`src/rtl/add_pipe.sv`:
```
`default_nettype none
// ============================================================================
// add_pipe : elastic pipelined signed adder/subtractor with saturation and
//            a saturating overflow-event counter.          rev 1.0
// ============================================================================
module add_pipe #(
  parameter int ARG_WIDTH = 32,
  parameter int RES_WIDTH = ARG_WIDTH + 1,
  parameter int STAGES    = 2,
  parameter int CNT_WIDTH = 16
) (
  input  logic                 clk,
  input  logic                 rst_n,
  input  logic                 arg_vld,
  output logic                 arg_rdy,
  input  logic [ARG_WIDTH-1:0] a,
  input  logic [ARG_WIDTH-1:0] b,
  input  logic                 sub,
  input  logic                 sat,
  output logic                 res_vld,
  input  logic                 res_rdy,
  output logic [RES_WIDTH-1:0] res,
  output logic                 ovf,
  output logic [CNT_WIDTH-1:0] ovf_cnt,
  input  logic                 cnt_clr
);

  localparam logic [RES_WIDTH-1:0] MAX_POS =
    {{(RES_WIDTH-ARG_WIDTH+1){1'b0}}, {(ARG_WIDTH-1){1'b1}}};
  localparam logic [RES_WIDTH-1:0] MIN_NEG = ~MAX_POS;
  localparam logic [CNT_WIDTH-1:0] CNT_MAX = '1;

  logic signed [ARG_WIDTH:0] a_ext;
  logic signed [ARG_WIDTH:0] b_ext;
  logic signed [ARG_WIDTH:0] b_op;
  logic signed [ARG_WIDTH:0] sum;
  logic                      ovf_in;
  logic [RES_WIDTH-1:0]      res_in;

  // One guard bit makes the sum exact; overflow is judged against ARG_WIDTH.
  always_comb begin
    a_ext  = {a[ARG_WIDTH-1], a};
    b_ext  = {b[ARG_WIDTH-1], b};
    b_op   = sub ? (~b_ext + (ARG_WIDTH+1)'(1)) : b_ext;
    sum    = a_ext + b_op;
    ovf_in = sum[ARG_WIDTH] ^ sum[ARG_WIDTH-1];
    if (sat && ovf_in) begin
      res_in = sum[ARG_WIDTH] ? MIN_NEG : MAX_POS;
    end else begin
      res_in = RES_WIDTH'(sum);
    end
  end

  logic [STAGES-1:0]    vld_q;
  logic [STAGES-1:0]    ovf_q;
  logic [RES_WIDTH-1:0] data_q  [STAGES];
  logic [STAGES-1:0]    load;
  logic [STAGES-1:0]    in_vld;
  logic [STAGES-1:0]    in_ovf;
  logic [RES_WIDTH-1:0] in_data [STAGES];

  generate
    for (genvar k = 0; k < STAGES; k++) begin : g_stage
      // Stage k can load unless it and every stage downstream are full and
      // the consumer is stalling; written flat to avoid a ripple chain.
      localparam logic [STAGES-1:0] BELOW = STAGES'((1 << k) - 1);
      assign load[k] = res_rdy || !(&(vld_q | BELOW));

      if (k == 0) begin : g_first
        assign in_vld[k]  = arg_vld;
        assign in_ovf[k]  = ovf_in;
        assign in_data[k] = res_in;
      end else begin : g_next
        assign in_vld[k]  = vld_q[k-1];
        assign in_ovf[k]  = ovf_q[k-1];
        assign in_data[k] = data_q[k-1];
      end
    end
  endgenerate

  always_ff @(posedge clk or negedge rst_n) begin
    if (!rst_n) begin
      vld_q <= '0;
      ovf_q <= '0;
      for (int i = 0; i < STAGES; i++) begin
        data_q[i] <= '0;
      end
    end else begin
      for (int i = 0; i < STAGES; i++) begin
        if (load[i]) begin
          vld_q[i] <= in_vld[i];
          if (in_vld[i]) begin
            data_q[i] <= in_data[i];
            ovf_q[i]  <= in_ovf[i];
          end
        end
      end
    end
  end

  assign arg_rdy = load[0];
  assign res_vld = vld_q[STAGES-1];
  assign res     = data_q[STAGES-1];
  assign ovf     = ovf_q[STAGES-1];

  // Clear wins over a same-cycle overflow delivery.
  always_ff @(posedge clk or negedge rst_n) begin
    if (!rst_n) begin
      ovf_cnt <= '0;
    end else if (cnt_clr) begin
      ovf_cnt <= '0;
    end else if (res_vld && res_rdy && ovf && (ovf_cnt != CNT_MAX)) begin
      ovf_cnt <= ovf_cnt + CNT_WIDTH'(1);
    end
  end

endmodule
`default_nettype wire

```
`config.mk`:
```
export PLATFORM = ihp-sg13g2
export DESIGN_NAME = add_pipe
export DESIGN_NICKNAME = d
export VERILOG_FILES = /design/src/rtl/add_pipe.sv
export SDC_FILE = /design/constraint.sdc
export NUM_CORES = 1
export LEC_CHECK = 0
export BUFFER_PORTS_ARGS = -buffer_cell sg13g2_buf_4
export CORE_MARGIN = 20
export CORE_UTILIZATION = 35
export DETAILED_ROUTE_END_ITERATION = 8
export SYNTH_ARGS = -nofsm -noshare
export SYNTH_HDL_FRONTEND = slang
export SYNTH_SLANG_ARGS = --single-unit
```
`constraint.sdc`:
```
create_clock -name clk -period 3.1 [get_ports clk]
set_input_delay 0.465 -clock clk [delete_from_list [all_inputs] [get_ports clk]]
set_output_delay 0.465 -clock clk [all_outputs]
set_load 0.1 [all_outputs]
```
==> results.yml, run 1 <==
critical_path:
  critPathMaxStageDelay_ps: 290
  required_ps: 3240
  cp-end-kind: "flop"
  crit_start: "b[3]"
  reg2reg_slack_ps: 1460
  crit_path_start_kind: "input pin"
  path_class: "in -> reg"
  cp_cell_sequence: "buf_16, buf_1, or4_1, o21ai_1, xnor2_1, buf_2, a22oi_1, o21ai_1, nand3_1, a221oi_1, buf_2, o21ai_1, o21ai_1, a221oi_1, a221oi_1, nand4_1, buf_4, buf_8, a221oi_1"
  path_buf_inv: 6
  path_delay_family: "compound AO/OA/AOI/OAI gates"
  slowest_stage: "or4_1"
  cp_max_fo: 6
  reg2reg_from: "ovf_cnt[8]"
  arrival_ps: 3160
timing:
  drv_slew: 0
  rsz0062_at_grt: "yes"
  finalSetupViolCount: 0
  fmax_mhz: 332
  drv_fanout: 1
  period_minus_slack_ps: 3010
  period_share_pct: 97.2
  slew_headroom_pct: 88.4
  finClkSkew_ps: 4.13
  worst_slack_ps: 87.5
  tightest_slew_ps: 292
  hold_viol_final: 0
floorplan:
  fp.dieH_um: 241
  core_area_um2: 39400
  rows: 52
  initial_core_util_pct: 35.9
  die_w_um: 241
  num_io_pins: 123
  dieArea_um2: 58100
  n_tap_cell: 0
synthesis:
  yosysUniqueCellTypes: 32
  postSynthCellCount: 1121
  synth_top_cell_by_area: "dfrbpq_1"
  ys_warn_count: 1
  yosys-top-cells-count: "nor2_1, buf_1, o21ai_1"
  syn_nets: 1192
  synth_most_common_cell: "nor2_1"
  netlist_top_cells_area: "dfrbpq_1, xnor2_1, o21ai_1, nor2_1, buf_1"
  seq_area_frac_synth_pct: 29.8
  ys_ff_latch: 86
  netlist_area_um2: 14200
  ys.flop_type: "dfrbpq_1"
  syn_avg_cell_area_um2: 12.6
  synth_top_area_share_pct: 29.8
power:
  power.switching_mw: 1.43
  sw_frac_of_total_pct: 31.1
  pwr-share-comb_pct: 33.5
  p_seq_share_pct: 42.0
  power.share.clock_pct: 24.5
  p_per_area_nw_per_um2: 258
  p_leak_nw: 1450
  internal-power_mw: 3.17
  ir_drop_uv: 11200
hold_path:
  hp-class: "reg -> reg"
  min_from: "res[11]"
layout:
  antenna_cells: 0
  drive_above_1_share_pct: 13.6
  fin_cells: 1388
  area_growth_pct: 25.9
  nets: 1451
routing:
  wl_metal4_um: 390
  drc: 0
  metal2_length_um: 16000
  dr.pass1.iters: 5
  drt_iter0_markers: 343
  dr_wl_metal3_um: 14400
  totalWireLength_um: 30700
  ant_nets: 0
  via_per_inst: 5.88
  wl_per_cell_um: 22.1
  vias: 8167
clocking:
  cts_root_buffer: "buf_8"
  cts_tree: "done"
  insertion_delay_ps: 290
  htreeDepth: 4
  clkTransAtPathRegs_ps: 30
  clk_path_buf_depth: 2
  clkSinkCount: 86
  postCtsHoldBufs: 0
  cts_buffers: 17
global_routing:
  overflow: 0
  grt_max_degree: 17
  grt_pass1_vias: 8166
  grt_first_pass_wirelength_um: 49200
  grt_antenna_before_repair: 0
  grt.total_usage_pct: 6.95
placed_design:
  gp_congestion: 0.512
  io_buffers: 122
  dp_worst_setup_slack_ps: -274
  hpwl_um: 25700
  dp_cells: 1347
status:
  outcome: "complete, but fails checks"
  violations: "max-fanout violations"
flow_run:
  drv_cap: 0
## cell families (layout without fill, tap and decap cells)
group                  count (synthesis)  count (layout)  synth area share [%]
multiplexers                          10              10                  1.28
XOR/XNOR                             101             101                  10.4
AO/OA/AOI/OAI                        258             258                  19.4
buffers and inverters                213             480                  10.9
flip-flops                            86              86                  29.8
AND/OR/NAND/NOR                      453             453                  28.3
## metal layers
layer   vias up  GRT usage (%)  part of all wire (%)
Metal1     4419              -                     -
Metal3       96           11.8                    47
Metal5        -              0                     0
Metal2     3652           16.5                    52
Metal4        0              0                   1.3
## area by class of cell
class	instances	area, µm²
Sequential cell	86	4210
Inverter	72	392
Clock inverter	10	54.4
Clock buffer	17	749
Fill cell	2463	21600
Multi-Input combinational cell	822	8440
Timing Repair Buffer	381	3960
## sequential cells by signal (all words and copies together) (netlist names)
| register | cells |
|---|---|
| vld_q | 2 |
| ovf_cnt | 16 |
| data_q | 33 |
| res | 33 |
| ovf_q | 2 |
## final timing paths
kind	endpoint	cells past startpoint
worst max-delay path	data_q[54]	19
worst max register to register	ovf_cnt[14]	9
worst min-delay path	res[11]	2
max in group asynchronous	res[28]	4
worst min register to register	res[11]	2
min in group asynchronous	res[7]	1
## worst reg2reg max path, stage by stage (launching register included)
cell,delay (ps)
dfrbpq_1,200
and2_1,120
nand4_1,80
nor4_1,80
nor3_1,220
and4_1,300
nor2b_1,220
nand3_1,130
xor2_1,110
nor2_1,50
## power groups by stage
stage / registers (mW) / logic (mW) / clock network [mW]
after floorplan: 1.95 / 1.10 / 0
after global placement: 1.94 / 1.52 / 0
after detailed placement: 1.95 / 1.54 / 0
after CTS: 1.94 / 1.54 / 1.14
after global routing: 1.95 / 1.67 / 1.18
final: 1.93 / 1.54 / 1.12
## metrics by stage
step           TNS [ps]  power, mW  hold slack, ps  instance area [µm²]  util (%)
4_1_cts               0       4.62             288                17600      44.6
3_5_place_dp      -7630       3.49             279                16800      42.5
5_1_grt           -3590       4.81             301                17800      45.2
3_3_place_gp      -4000       3.47             274                16800      42.5
2_1_floorplan     -1030       3.05             260                14200         -
6_report              0       4.59             285                17800      45.2
## what timing repair did
action | 4_1_cts | 5_1_grt
setup buffers | 0 | 15
endpoints found under the hold margin | 0 | 0
gates resized for setup | 0 | 18
endpoints found under the setup margin | 0 | 34
## cell usage in the layout (no fill, tap or decap), types with 53 or more instances in the layout
| cell | n |
|---|---|
| buf_1 | 221 |
| dfrbpq_1 | 86 |
| nand2_1 | 96 |
| a21oi_1 | 53 |
| a221oi_1 | 56 |
| inv_1 | 82 |
| xnor2_1 | 75 |
| o21ai_1 | 113 |
| buf_4 | 126 |
| nor2_1 | 116 |
No activity file was read; power rests on OpenSTA's default activity.
==> run 2, diff against run 1 <==
==> constraint.sdc (replaced) <==
create_clock -name clk -period 3.1 [get_ports clk]
set_input_delay 0.62 -clock clk [delete_from_list [all_inputs] [get_ports clk]]
set_output_delay 0.62 -clock clk [all_outputs]
set_load 0.1 [all_outputs]
==> results.yml, run 2 (same netlist as run 1, synthesis figures left out) <==
status:
  outcome: "complete, but fails checks"
  violations: "max-fanout violations"
critical_path:
  crit_start: "b[2]"
  crit_path_start_kind: "input pin"
  path_class: "in -> reg"
  critPathMaxStageDelay_ps: 270
  required_ps: 3260
  reg2reg_from: "ovf_cnt[1]"
  slowest_stage: "or4_1"
  cp_max_fo: 6
  arrival_ps: 3260
  cp-end-kind: "flop"
  cp_common_cell: "o21ai_1"
  reg2regPathDepth: 7
  cp_cell_sequence: "buf_8, buf_8, or4_1, o21ai_1, xnor2_1, buf_1, a22oi_1, o21ai_1, nand3_1, a221oi_1, buf_2, o21ai_1, o21ai_1, a221oi_1, buf_2, o21ai_1, or3_1, nand4_1, buf_4, buf_1, a221oi_1"
floorplan:
  num_io_pins: 123
  rows: 52
  n_tap_cell: 0
  dieArea_um2: 58100
  core_area_um2: 39400
  initial_core_util_pct: 35.9
  fp.dieH_um: 241
  die_w_um: 241
clocking:
  clk_path_buf_depth: 2
  insertion_delay_ps: 300
  cts_tree: "done"
  clkTransAtPathRegs_ps: 30
  clkSinkCount: 86
  cts_buffers: 17
  htreeDepth: 4
  cts_root_buffer: "buf_8"
  postCtsHoldBufs: 0
layout:
  design_area_um2: 18100
  antenna_cells: 0
  final_common_cell: "buf_1"
  final_cell_mix: "buf_1, buf_4, nor2_1"
  fin_util_pct: 45.9
  drive_above_1_share_pct: 14.2
  area_growth_pct: 28.1
  nFillCells: 2449
  nets: 1478
timing:
  hold_viol_final: 0
  period_share_pct: 100
  finClkSkew_ps: 8.74
  period_minus_slack_ps: 3100
  drv_fanout: 1
  drv_slew: 0
  finalSetupViolCount: 0
  fmax_mhz: 323
  rsz0062_at_grt: "yes"
  tightest_slew_ps: 274
  slew_headroom_pct: 89.1
routing:
  ant_nets: 0
  totalWireLength_um: 30600
  drc: 0
  dr.pass1.iters: 4
  via_per_inst: 5.81
  vias: 8224
  drt_iter0_markers: 331
  wl_per_cell_um: 21.6
power:
  p_per_area_nw_per_um2: 255
  total_power_mw: 4.61
  p_leak_nw: 1440
  ir_drop_uv: 8190
global_routing:
  overflow: 0
  grt_antenna_before_repair: 0
  grt_pass1_vias: 8383
  grt.total_usage_pct: 7.03
  grt_max_degree: 17
  grt_first_pass_wirelength_um: 50000
hold_path:
  min_delay_path_depth: 2
  hp-class: "reg -> reg"
  min_from: "res[31]"
placed_design:
  placed_area_um2: 17000
  io_buffers: 122
  hpwl_um: 25600
  gp_congestion: 0.515
flow_run:
  drv_cap: 0
==> run 2: changes by cell type in the layout (fill, tap and decap cells not counted), moves of 2 or more <==
cell,change
buf_1,+13
buf_8,+9
buf_2,+5
a21oi_1,+2
a21oi_2,-2
==> run 2: final cells by class <==
| type | count | area, µm² | share of cell area, % |
|---|---|---|---|
| inverters | 72 | 392 | 2.16 |
| multi-input cells | 822 | 8430 | 46.5 |
| clock inverters | 10 | 54.4 | 0.300 |
| clock buffers | 17 | 749 | 4.14 |
| flip-flops and latches | 86 | 4210 | 23.3 |
| repair buffers | 408 | 4280 | 23.6 |
==> run 2: power breakdown <==
part | switching [mW] | internal [mW] | total [mW]
clock network | 0.340 | 0.781 | 1.12
logic | 1.01 | 0.550 | 1.56
registers | 0.0738 | 1.86 | 1.93
==> run 2: final timing paths <==
| kind | end | slack [ps] |
|---|---|---|
| max | data_q[42] | 0.04 |
| min | res[31] | 280 |
| max reg2reg | ovf_cnt[14] | 1440 |
| min reg2reg | res[31] | 280 |
| max in group asynchronous | ovf_cnt[10] | 1860 |
| min in group asynchronous | res[18] | 530 |
==> run 2: metal layers <==
layer	vias to the layer above	wire, µm	track usage, %
Metal5	-	0	0
Metal4	0	585	0
Metal3	93	14300	11.8
Metal2	3672	15700	16.9
Metal1	4459	-	-
==> run 2: critical path: cells and delay by family <==
| kind | cells | cell delay, ps |
|---|---|---|
| compound gates | 9 | 1130 |
| buf+inv | 7 | 700 |
| simple gates | 4 | 620 |
| xor+xnor | 1 | 160 |
==> run 2: timing repair <==
action | in CTS | in global routing
pin swaps | 7 | 34
resized for setup | 2 | 22
setup buffers | 2 | 13
setup endpoints to repair | 27 | 34
==> run 2: metrics by stage <==
| stage | setup TNS (ps) | cells | worst slack, ps | hold WS [ps] |
|---|---|---|---|---|
| after CTS | 0 | 1402 | 0.429 | 288 |
| final | 0 | 1415 | 0.0402 | 285 |
| after global routing | -4450 | 1415 | -172 | 289 |
| after floorplan | -5520 | 1121 | -236 | 260 |
| after detailed placement | -10200 | 1373 | -329 | 279 |
| after global placement | -8080 | 1373 | -266 | 276 |
